### config.mk
export PLATFORM = asap7
export DESIGN_NAME = cordic_nco_ctrl
export DESIGN_NICKNAME = d
export VERILOG_FILES = /design/src/rtl/cordic_pkg.sv /design/src/rtl/cordic_phase_wrap.sv /design/src/rtl/cordic_nco_ctrl.sv
export SDC_FILE = /design/constraint.sdc
export NUM_CORES = 1
export LEC_CHECK = 0
export BUFFER_PORTS_ARGS = -buffer_cell BUFx2_ASAP7_75t_R
export CORE_AREA = 0.5 0.5 18.1 18.3
export CORNER = BC
export CTS_CLUSTER_DIAMETER = 25
export DETAILED_ROUTE_END_ITERATION = 10
export DIE_AREA = 0 0 18.6 18.8
export PLACE_DENSITY = 0.79
export SYNTH_ARGS = -nofsm -noshare
export SYNTH_HDL_FRONTEND = slang
export SYNTH_SLANG_ARGS = --single-unit
### constraint.sdc
# times in ps, capacitances in fF
create_clock -name clock -period 1160 [get_ports clock]
set_input_delay 232 -clock clock [delete_from_list [all_inputs] [get_ports clock]]
set_output_delay 232 -clock clock [all_outputs]
set_load 5 [all_outputs]
### src/rtl/cordic_pkg.sv
// cordic_pkg: shared angle constants, CORDIC start gain and sequencer state codes.
// Angles are radians x 2^29 (ANGLE_WIDTH = 32), held here in 34 bits so 2*pi fits signed.
package cordic_pkg;

  localparam logic signed [33:0] PI_FX      = 34'sd1686629713;
  localparam logic signed [33:0] HALF_PI_FX = 34'sd843314857;
  localparam logic signed [33:0] TWO_PI_FX  = 34'sd3373259426;
  localparam logic signed [33:0] NEG_PI_FX  = -34'sd1686629713;

  localparam logic [15:0] CORDIC_GAIN = 16'h26DD;

  localparam logic [1:0] S_IDLE  = 2'd0;
  localparam logic [1:0] S_ISSUE = 2'd1;
  localparam logic [1:0] S_WAIT  = 2'd2;
  localparam logic [1:0] S_HOLD  = 2'd3;

endpackage

### src/rtl/cordic_phase_wrap.sv
// cordic_phase_wrap: combinational phase + delta, wrapped back into [-pi, pi).
// Used for the accumulator advance and for the optional quadrant fold.
module cordic_phase_wrap
  import cordic_pkg::*;
#(
  parameter int ANGLE_WIDTH = 32
) (
  input  logic [ANGLE_WIDTH-1:0] phase,
  input  logic [ANGLE_WIDTH-1:0] delta,
  output logic [ANGLE_WIDTH-1:0] wrapped
);

  localparam int EW = ANGLE_WIDTH + 2;

  logic signed [EW-1:0] sum;
  logic signed [EW-1:0] fixed;
  logic                 unused_hi;

  always_comb begin
    sum = $signed({{2{phase[ANGLE_WIDTH-1]}}, phase}) +
          $signed({{2{delta[ANGLE_WIDTH-1]}}, delta});
    if (sum >= PI_FX)
      fixed = sum - TWO_PI_FX;
    else if (sum < NEG_PI_FX)
      fixed = sum + TWO_PI_FX;
    else
      fixed = sum;
  end

  // After the wrap the value always fits the narrower angle width.
  assign wrapped   = fixed[ANGLE_WIDTH-1:0];
  assign unused_hi = ^fixed[EW-1:ANGLE_WIDTH];

endmodule

### src/rtl/cordic_nco_ctrl.sv
// cordic_nco_ctrl: phase accumulator and job sequencer turning the CORDIC into a streaming NCO.
// Optional CORDIC_QUAD_FOLD_EN: fold job angles into [-pi/2, pi/2] and negate the results back.
//
// state | meaning
// IDLE  | no job in flight; starts one when enable is high
// ISSUE | one-cycle cordic_start for the latched angle
// WAIT  | waits for a rising cordic_done, aborts after TIMEOUT_CYCLES
// HOLD  | sample presented on out_*, held until out_ready
module cordic_nco_ctrl
  import cordic_pkg::*;
#(
  parameter int WIDTH          = 16,
  parameter int ANGLE_WIDTH    = 32,
  parameter int TIMEOUT_CYCLES = 64
) (
  input  logic                   clock,
  input  logic                   reset,
  input  logic                   enable,
  input  logic [ANGLE_WIDTH-1:0] phase_step,
  input  logic                   phase_load,
  input  logic [ANGLE_WIDTH-1:0] phase_init,
  output logic                   cordic_start,
  output logic [ANGLE_WIDTH-1:0] cordic_angle,
  output logic [WIDTH-1:0]       cordic_x_start,
  output logic [WIDTH-1:0]       cordic_y_start,
  input  logic                   cordic_done,
  input  logic [WIDTH-1:0]       cordic_cos,
  input  logic [WIDTH-1:0]       cordic_sin,
  output logic                   out_valid,
  input  logic                   out_ready,
  output logic [WIDTH-1:0]       out_cos,
  output logic [WIDTH-1:0]       out_sin,
  output logic [ANGLE_WIDTH-1:0] out_phase,
  output logic                   busy,
  output logic                   timeout_err
);

  localparam int TW = (TIMEOUT_CYCLES > 1) ? $clog2(TIMEOUT_CYCLES) : 1;

  logic [1:0]             state;
  logic [ANGLE_WIDTH-1:0] acc;
  logic [ANGLE_WIDTH-1:0] adv_phase;
  logic [ANGLE_WIDTH-1:0] load_val;
  logic [ANGLE_WIDTH-1:0] job_angle;
  logic [ANGLE_WIDTH-1:0] out_phase_next;
  logic [TW-1:0]          timer;
  logic                   done_q;
  logic                   done_edge;
  logic                   start_job;
  logic [WIDTH-1:0]       cap_cos;
  logic [WIDTH-1:0]       cap_sin;

  assign cordic_x_start = CORDIC_GAIN;
  assign cordic_y_start = '0;
  assign cordic_start   = (state == S_ISSUE);
  assign busy           = (state != S_IDLE);

  // Only a fresh rising edge completes a job; a level left over from the previous job is ignored.
  assign done_edge = cordic_done & ~done_q;
  assign start_job = enable & ((state == S_IDLE) | ((state == S_HOLD) & out_ready));
  assign load_val  = (phase_init == PI_FX[ANGLE_WIDTH-1:0]) ? NEG_PI_FX[ANGLE_WIDTH-1:0]
                                                            : phase_init;

  cordic_phase_wrap #(.ANGLE_WIDTH(ANGLE_WIDTH)) u_advance (
    .phase   (acc),
    .delta   (phase_step),
    .wrapped (adv_phase)
  );

`ifdef CORDIC_QUAD_FOLD_EN
  logic signed [ANGLE_WIDTH+1:0] acc_ext;
  logic                          fold_hi;
  logic                          fold_lo;
  logic                          fold_q;
  logic [ANGLE_WIDTH-1:0]        fold_delta;
  logic [ANGLE_WIDTH-1:0]        folded;

  function automatic logic [WIDTH-1:0] sat_neg(input logic [WIDTH-1:0] v);
    if (v == {1'b1, {(WIDTH-1){1'b0}}})
      return {1'b0, {(WIDTH-1){1'b1}}};
    return -v;
  endfunction

  assign acc_ext    = $signed({{2{acc[ANGLE_WIDTH-1]}}, acc});
  assign fold_hi    = (acc_ext > HALF_PI_FX);
  assign fold_lo    = (acc_ext < -HALF_PI_FX);
  assign fold_delta = fold_hi ? NEG_PI_FX[ANGLE_WIDTH-1:0] : PI_FX[ANGLE_WIDTH-1:0];

  cordic_phase_wrap #(.ANGLE_WIDTH(ANGLE_WIDTH)) u_fold (
    .phase   (acc),
    .delta   (fold_delta),
    .wrapped (folded)
  );

  assign job_angle = (fold_hi | fold_lo) ? folded : acc;
  assign cap_cos   = fold_q ? sat_neg(cordic_cos) : cordic_cos;
  assign cap_sin   = fold_q ? sat_neg(cordic_sin) : cordic_sin;

  always_ff @(posedge clock or posedge reset) begin
    if (reset)
      fold_q <= 1'b0;
    else if (start_job)
      fold_q <= fold_hi | fold_lo;
  end
`else
  assign job_angle = acc;
  assign cap_cos   = cordic_cos;
  assign cap_sin   = cordic_sin;
`endif

  always_ff @(posedge clock or posedge reset) begin
    if (reset) begin
      cordic_angle   <= '0;
      out_phase_next <= '0;
    end else if (start_job) begin
      cordic_angle   <= job_angle;
      out_phase_next <= acc;
    end
  end

  // A load always wins over the advance; the job in flight keeps its latched angle.
  always_ff @(posedge clock or posedge reset) begin
    if (reset)
      acc <= '0;
    else if (phase_load)
      acc <= load_val;
    else if ((state == S_WAIT) && done_edge)
      acc <= adv_phase;
  end

  always_ff @(posedge clock or posedge reset) begin
    if (reset) begin
      state       <= S_IDLE;
      done_q      <= 1'b0;
      timer       <= '0;
      out_valid   <= 1'b0;
      out_cos     <= '0;
      out_sin     <= '0;
      out_phase   <= '0;
      timeout_err <= 1'b0;
    end else begin
      done_q <= cordic_done;
      case (state)
        S_IDLE: begin
          if (start_job)
            state <= S_ISSUE;
        end
        S_ISSUE: begin
          timer <= TW'(TIMEOUT_CYCLES - 1);
          state <= S_WAIT;
        end
        S_WAIT: begin
          if (done_edge) begin
            out_cos   <= cap_cos;
            out_sin   <= cap_sin;
            out_phase <= out_phase_next;
            out_valid <= 1'b1;
            state     <= S_HOLD;
          end else if (timer == '0) begin
            timeout_err <= 1'b1;
            state       <= S_IDLE;
          end else begin
            timer <= timer - TW'(1);
          end
        end
        default: begin
          if (out_ready) begin
            out_valid <= 1'b0;
            state     <= start_job ? S_ISSUE : S_IDLE;
          end
        end
      endcase
    end
  end

endmodule

# ---- Yosys cells after proc, flatten, opt, wreduce, memory -nomap -nowiden
# Cells that the tools add are included.
# W data, S select, Z words.
dict set report word_totals {
  out_inout_bits 132
  in_bits 102
  word_cells 63
  ff_bits 139
}
dict set report classes {
  add_sub_neg 4
  n_eq_ne 9
  mux 17
  n_reduce_logical 14
  bitwise 7
  order_cmp 2
}
# op count
set op_table {}
lappend op_table {{$mux W32} 5}
lappend op_table {{$add A32 B32 Y33} 1}
lappend op_table {{$ge A33 B32 Y1 const B} 1}
lappend op_table {{$lt A33 B32 Y1 const B} 1}
lappend op_table {{$add A32 B31 Y32 const B} 1}
lappend op_table {{$eq A32 B31 Y1 const B} 1}
lappend op_table {{$sub A32 B31 Y32 const B} 1}
lappend op_table {{$mux W6} 2}
lappend op_table {{$pmux W6 S2} 1}
lappend op_table {{$reduce_and A3 Y1} 4}
lappend op_table {{$mux W2} 4}
lappend op_table {{$ne A2 B2 Y1 const B} 4}
lappend op_table {{$reduce_bool A2 Y1} 4}
lappend op_table {{$logic_not A6 Y1} 1}
lappend op_table {{$pmux W2 S3} 1}
lappend op_table {{$sub A6 B1 Y6 const B} 1}
lappend op_table {{$eq A2 B2 Y1 const B} 2}
lappend op_table {{$reduce_bool A4 Y1} 1}
lappend op_table {{$and A1 B1 Y1} 3}
lappend op_table {{$mux W1} 3}
lappend op_table {{$ne A3 B2 Y1 const B} 1}
lappend op_table {{$not A1 Y1} 3}
lappend op_table {{$eq A2 B1 Y1 const B} 1}
lappend op_table {{$logic_not A2 Y1} 1}
lappend op_table {{5 further kinds} 5}

# ---- Depth between registers and ports, before layout
# Gate-level depths: netlist (run 1).
dict set report depth {
  word_depth 7
  ltp_mapped 18
  ltp_nobuf 17
}

# ---- By module
# Synthesis (run 1) repeated with hierarchy kept, for this count alone.
dict set report hier_totals {
  hier_cells 1323
  hier_area_um2 169.638
}
# module cells_each seq_area_each_um2 area_per_inst_um2 instances
set modules_own_cells {}
lappend modules_own_cells {cordic_nco_ctrl 732 52.692 101.681 1}
lappend modules_own_cells {cordic_phase_wrap 591 0.000 67.957 1}

# ---- Least setup slack after synthesis (run 1)
# OpenSTA, ideal clock, no wires.
dict set report synth_path {
  path_type {input to register}
  from {in phase_step[1]}
  to {reg acc[20]}
  required_ps 1145.2
  cell_stages 18
  path_buffers 1
  setup_slack_ps 470.9
  setup_time_ps 14.8
  arrival_time_ps 674.3
  cell_sequence {INVx2 -> OA211x2 -> OR3x1 -> OAI22x1 -> AOI221x1 -> OAI21x1 -> AOI21x1 -> MAJx2 -> MAJx2 -> FAx1 -> INVx1 -> OR4x1 -> OR4x1 -> OA211x2 -> BUFx3 -> AO32x1 -> XOR2x2 -> OA222x2}
}
dict set report synth_via {
  elab_chain_len 6
  word_cells_on_any_way 9
  classes_between {add/sub: 3; order compare: 2; mux: 4}
}
# element line_no
set synth_rtl {}
lappend synth_rtl {{from (decl)} cordic_nco_ctrl.sv:19} ;# input logic [ANGLE_WIDTH-1:0] phase_step,
lappend synth_rtl {{$add A32 B32 Y33 *} cordic_phase_wrap.sv:20} ;# sum = $signed({{2{phase[ANGLE_WIDTH-1]}}, phase}) +
lappend synth_rtl {{$add A32 B31 Y32 or $lt A33 B32 Y1 (tied branches)} {cordic_phase_wrap.sv:25, cordic_phase_wrap.sv:24}}
lappend synth_rtl {{$mux W32} cordic_phase_wrap.sv:24} ;# else if (sum < NEG_PI_FX)
lappend synth_rtl {{$mux W32 *} cordic_phase_wrap.sv:22} ;# if (sum >= PI_FX)
lappend synth_rtl {{$mux W32 *} cordic_nco_ctrl.sv:127} ;# else if ((state == S_WAIT) && done_edge)
lappend synth_rtl {{$mux W32 *} cordic_nco_ctrl.sv:125} ;# else if (phase_load)
lappend synth_rtl {{to (signal assigned)} cordic_nco_ctrl.sv:126} ;# acc <= load_val;
lappend synth_rtl {{to (signal assigned)} cordic_nco_ctrl.sv:128} ;# acc <= adv_phase;
lappend synth_rtl {{to (decl)} cordic_nco_ctrl.sv:41} ;# logic [ANGLE_WIDTH-1:0] acc;
# Mark *: on every way between the ends. The rest lies on a longest branch, timed or not. The select of a mux whose other input is x is not followed.
# A chain may end at the register's enable or synchronous reset.

# ---- Final worst setup path (run 1)
dict set report layout_path {
  from {in phase_step[2]}
  to {reg acc[5]}
}
# Same word-level chain as after synthesis.

==> results of run 1 <==
==> cells in the mapped netlist (14+ instances only) <==
master / n / area [um2]
OR2x2: 56 / 4.90
OR3x1: 23 / 2.01
AO22x1: 17 / 2.23
AO221x1: 16 / 2.33
AO32x1: 31 / 3.62
BUFx2: 72 / 5.25
DFFASRHQNx1: 139 / 52.7
AO21x1: 57 / 4.99
OAI21x1: 21 / 2.45
AND3x1: 42 / 3.67
XOR2x2: 14 / 2.25
AND4x1: 19 / 1.94
XNOR2x2: 46 / 7.38
INVx1: 172 / 7.52
OA211x2: 34 / 3.97
NAND2x1: 127 / 11.1
AOI21x1: 21 / 2.45
OA21x2: 122 / 12.5
AND2x2: 94 / 8.22
OR4x1: 18 / 1.84
==> critical path, stage by stage <==
cell and delay [ps]:
BUFx2 17, INVx2 10, OA211x2 26, OR3x1 28
OAI22x1 30, AOI221x1 41, OAI21x1 18, AOI21x1 11
MAJx2 22, MAJx2 21, FAx1 75, AO21x1 28
NOR3x1 12, AND3x1 23, AO21x1 77, AO32x1 34
XNOR2x2 22, OA222x2 24
==> registers in the layout (all words and copies together) (netlist names) <==
signal          count
acc                32
out_phase          32
out_phase_next     32
out_cos            16
out_sin            16
timer               6
state               2
done_q              1
out_valid           1
timeout_err         1
==> per-stage QoR <==
step / worst slack (ps) / cells / hold WS, ps
global placement: 392 / 1719 / 41.5
CTS: 447 / 1752 / 42.5
global route: 429 / 1752 / 44.8
detailed placement: 385 / 1720 / 42.4
finish: 439 / 1752 / 42.4
floorplan: 471 / 1459 / 40.6
==> path summary, 6_finish.rpt <==
| kind | startpoint | end | slack [ps] | cells past startpoint |
|---|---|---|---|---|
| setup / recovery | phase_step[2] | acc[5] | 439 | 18 |
| hold / removal | timer[2] | timer[2] | 42 | 1 |
| setup reg to reg | acc[1] | acc[29] | 563 | 16 |
| hold reg to reg | timer[2] | timer[2] | 42 | 1 |
| max in group asynchronous | reset | acc[3] | 828 | 3 |
| min in group asynchronous | reset | out_sin[4] | 207 | 2 |
==> power groups by stage <==
stage	clock network, mW	registers, mW	logic [mW]
floorplan	0	0.336	0.738
global placement	0	0.340	0.862
CTS	0.185	0.337	0.873
finish	0.184	0.337	0.879
global route	0.191	0.342	0.907
detailed placement	0	0.342	0.870
==> metal layers <==
metal | share of wire | global-route usage | vias up
M1 | - | - | 4943
M2 | 0.34 | 0.340 | 7384
M3 | 0.47 | 0.279 | 1188
M4 | 0.14 | 0.0365 | 198
M5 | 0.044 | 0.0391 | 2
M6 | 0.0015 | 0 | 0
M7 | 0 | 0 | -
==> logic make-up after synthesis <==
kind of cell             share of synthesized area
AO/OA/AOI/OAI                                0.292
XOR/XNOR                                    0.0703
adder cells (fa/ha/maj)                    0.00795
buffers and inverters                       0.0806
flip-flops                                   0.316
other                                     0.000524
AND/OR/NAND/NOR                              0.233
==> cell type report <==
class | count | area, um2 | area share
clock inverters | 12 | 2.04 | 0.0105
multi-input cells | 898 | 101 | 0.520
inverters | 174 | 7.67 | 0.0396
tie cells | 171 | 7.48 | 0.0387
flip-flops and latches | 139 | 52.7 | 0.272
repair buffers | 208 | 15.4 | 0.0798
clock buffers | 20 | 3.79 | 0.0196
well taps | 130 | 3.79 | 0.0196
==> flow_summary.json, run 1 <==
{
  "final.setup_skew_ps": 4.64,
  "clkTransAtPathRegs_ps": 13,
  "cts_setup_buffers": 0,
  "yosys_most_used_dff": "DFFASRHQNx1",
  "cp.required_ps": 1204,
  "die_width_um": 18.6,
  "wl_m3_mm": 1.94,
  "row_count": 65,
  "p_sw_uw": 625,
  "drv_cap": 0,
  "yosysWarnings": 1,
  "drive_gt1_frac": 0.415,
  "max_freq_mhz": 1390,
  "endpoint_kind": "flop",
  "route.m4.wl_um": 569,
  "grt_pass1_wl_mm": 6.23,
  "cts_resized": 0,
  "dr.pass1.iters": 4,
  "synthCells": 1290,
  "fin_nets": 1713,
  "drt-m2-wl_mm": 1.42,
  "p_leak_nw": 108,
  "p_total_mw": 1.40,
  "drt_iter0_drc": 437,
  "gp_routability_congestion": 0.591,
  "mostFrequentLayoutCells": "BUFx2, INVx1, TIEHIx1, DFFASRHQNx1, NAND2x1",
  "min_path_type": "reg -> reg",
  "yosysUniqueCellTypes": 48,
  "via_per_inst": 7.83,
  "htreeDepth": 4,
  "cts.path.max_buffers": 2,
  "wl_mm": 4.11,
  "grt.total_usage": 0.141,
  "slew_viol_final": 0,
  "pwr-share-seq": 0.241,
  "final_area_um2": 193,
  "worst-setup-path-type": "in -> reg",
  "dp_hpwl_mm": 3.22,
  "setup_viol": 0,
  "ir_worst_vdd_uv": 2060,
  "final.setup.tns_ps": 0,
  "hold_buffers": 0,
  "fillers": 1649,
  "die_area_um2": 350,
  "grt_pass1_vias": 12000,
  "cts_tree": "done",
  "cp.arrival_ps": 765,
  "fin_util": 0.628,
  "switching_share": 0.447,
  "comb_power_share": 0.628,
  "coreArea_um2": 308,
  "hold_viol": 0,
  "drc": 0,
  "worstMarginPinSlew_ps": 212,
  "clockRootBuffer": "BUFx4",
  "clock_sinks": 139,
  "overflow": 0,
  "dpl_cell_area_um2": 188,
  "period_share": 0.622,
  "diodes": 0,
  "max_slew_margin": 0.337,
  "rsz0062_at_grt": "false",
  "cp-start-kind": "input port",
  "power_density_nw_per_um2": 7240,
  "path_max_fanout": 31,
  "ys_ff_latch": 139,
  "start_util": 0.542,
  "final_common_cell": "BUFx2",
  "seq_area_frac_synth": 0.316,
  "pin_count": 234,
  "p_int_uw": 775,
  "avgSynthCellArea_um2": 0.129,
  "area_growth_pct": 16.0,
  "port_buffers": 201,
  "numCtsBuffers": 17,
  "synth_area_um2": 167,
  "period_minus_slack_ps": 721,
  "vias": 13700,
  "post_drt_wl_per_cell_um": 2.35,
  "chipHeight_um": 18.8,
  "clock_power_share": 0.131,
  "insertion_delay_ps": 64,
  "ant_nets": 0,
  "grt_max_degree": 85,
  "async_flop_share": 1.00,
  "status": "finished clean"
}
Power figures use the tool's default switching activity.
==> run 2, diff against run 1 <==
clock period = 700 ps   (was 1160 ps; I/O delays follow)
==> flow_summary.json, run 2 (same netlist as run 1, synthesis figures left out) <==
{
  "chipHeight_um": 18.8,
  "drive_gt1_frac": 0.416,
  "drv_cap": 0,
  "critical_path.slowest_cell": "FAx1",
  "htreeDepth": 4,
  "status": "finished clean",
  "row_count": 65,
  "grt_max_degree": 59,
  "cp.arrival_ps": 660,
  "drc": 0,
  "dp_hpwl_mm": 3.21,
  "crit_chain": "BUFx2, INVx2, OA211x2, OR3x1, OAI22x1, AOI221x1, OAI21x1, AOI21x1, MAJx2, MAJx2, FAx1, BUFx3, AO21x1, NOR3x1, AO221x1, AO21x1, BUFx3, AO32x1, XOR2x1, OA222x2",
  "final_common_cell": "BUFx2",
  "period_minus_slack_ps": 614,
  "port_buffers": 201,
  "path_delay_family": "compound AO/OA/AOI/OAI gates",
  "endpoint_kind": "flop",
  "dr.pass1.iters": 4,
  "clockRootBuffer": "BUFx4",
  "clock_sinks": 139,
  "worst-setup-path-type": "in -> reg",
  "hold_buffers": 0,
  "power_density_nw_per_um2": 12000,
  "fin_nets": 1715,
  "crit_buf_inv": 4,
  "min_to": "timer[2]",
  "period_share": 0.878,
  "cp.required_ps": 745,
  "numCtsBuffers": 17,
  "rsz0062_at_grt": "false",
  "area_growth_pct": 16.5,
  "hp-start": "timer[2]",
  "reg2reg_depth": 18,
  "reg_top3": "acc (32), out_phase (32), out_phase_next (32)",
  "path_max_fanout": 23,
  "cts.path.max_buffers": 2,
  "instances_no_fill": 1754,
  "r2r_setup_slack_ps": 115,
  "hold_viol": 0,
  "grt_pass1_vias": 11900,
  "final.setup_skew_ps": 6.02,
  "fin_util": 0.631,
  "pin_count": 234,
  "vias": 13800,
  "reg2reg_to": "acc[9]",
  "coreArea_um2": 308,
  "ir_worst_vdd_uv": 3090,
  "die_width_um": 18.6,
  "overflow": 0,
  "wl_mm": 4.07,
  "slew_viol_final": 0,
  "final.setup.tns_ps": 0,
  "slowest_delay_ps": 72,
  "drt_iter0_drc": 492,
  "post_drt_wl_per_cell_um": 2.32,
  "clkTransAtPathRegs_ps": 13,
  "start_util": 0.542,
  "cts_resized": 0,
  "setup_viol": 0,
  "dpl_cell_area_um2": 188,
  "cp-start-kind": "input port",
  "final_area_um2": 194,
  "fin_hold_ws_ps": 43.3,
  "grt_pass1_wl_mm": 6.14,
  "gp_routability_congestion": 0.601,
  "r2r_start": "acc[1]",
  "whs_path_depth": 1,
  "via_per_inst": 7.88,
  "max_slew_margin": 0.456,
  "numPlacedInstances": 1722,
  "insertion_delay_ps": 66,
  "die_area_um2": 350,
  "max_freq_mhz": 1630,
  "worstMarginPinSlew_ps": 174,
  "grt.total_usage": 0.139,
  "diodes": 0,
  "cts_tree": "done",
  "ant_nets": 0,
  "min_path_type": "reg -> reg",
  "mostFrequentLayoutCells": "BUFx2, INVx1, TIEHIx1, DFFASRHQNx1, NAND2x1",
  "p_leak_nw": 109,
  "cts_setup_buffers": 0
}
[run 2: routing by layer]
metal / vias to the layer above / track usage / wire [um]
M7: - / 0 / 0
M6: 0 / 0 / 0
M5: 2 / 0.0313 / 152
M4: 215 / 0.0387 / 572
M3: 1249 / 0.275 / 1930
M2: 7402 / 0.337 / 1420
M1: 4945 / - / -
[run 2: report_power, final]
part | leakage (nW) | internal (mW) | switching (mW) | total [mW]
clock | 4.76 | 0.167 | 0.146 | 0.313
combinational | 87.0 | 0.643 | 0.817 | 1.46
sequential | 17.0 | 0.480 | 0.0777 | 0.558
total | 109 | 1.29 | 1.04 | 2.33
[run 2: area by class of cell]
class	count	area, um2
Timing Repair Buffer	210	15.8
Tap cell	130	3.79
Multi-Input combinational cell	898	101
Tie cell	171	7.48
Clock buffer	19	3.78
Clock inverter	13	2.46
Inverter	174	7.67
Fill cell	1658	114
Sequential cell	139	52.7
[run 2: per-stage QoR]
| stage | total power [mW] | setup WS, ps |
|---|---|---|
| floorplan | 1.78 | 103 |
| global placement | 2.00 | 42.7 |
| detailed placement | 2.01 | 38.2 |
| CTS | 2.32 | 99.6 |
| global route | 2.40 | 77.0 |
| finish | 2.33 | 85.6 |
[run 2: worst max path at each step]
stage | start | to | slack, ps | cells after the start
2_1_floorplan | phase_step[1] | acc[20] | 103 | 18
3_3_place_gp | phase_step[2] | acc[5] | 43 | 20
3_5_place_dp | phase_step[2] | acc[5] | 38 | 20
4_1_cts | phase_step[2] | acc[5] | 100 | 20
5_1_grt | phase_step[2] | acc[5] | 77 | 20
6_report | phase_step[2] | acc[9] | 86 | 20
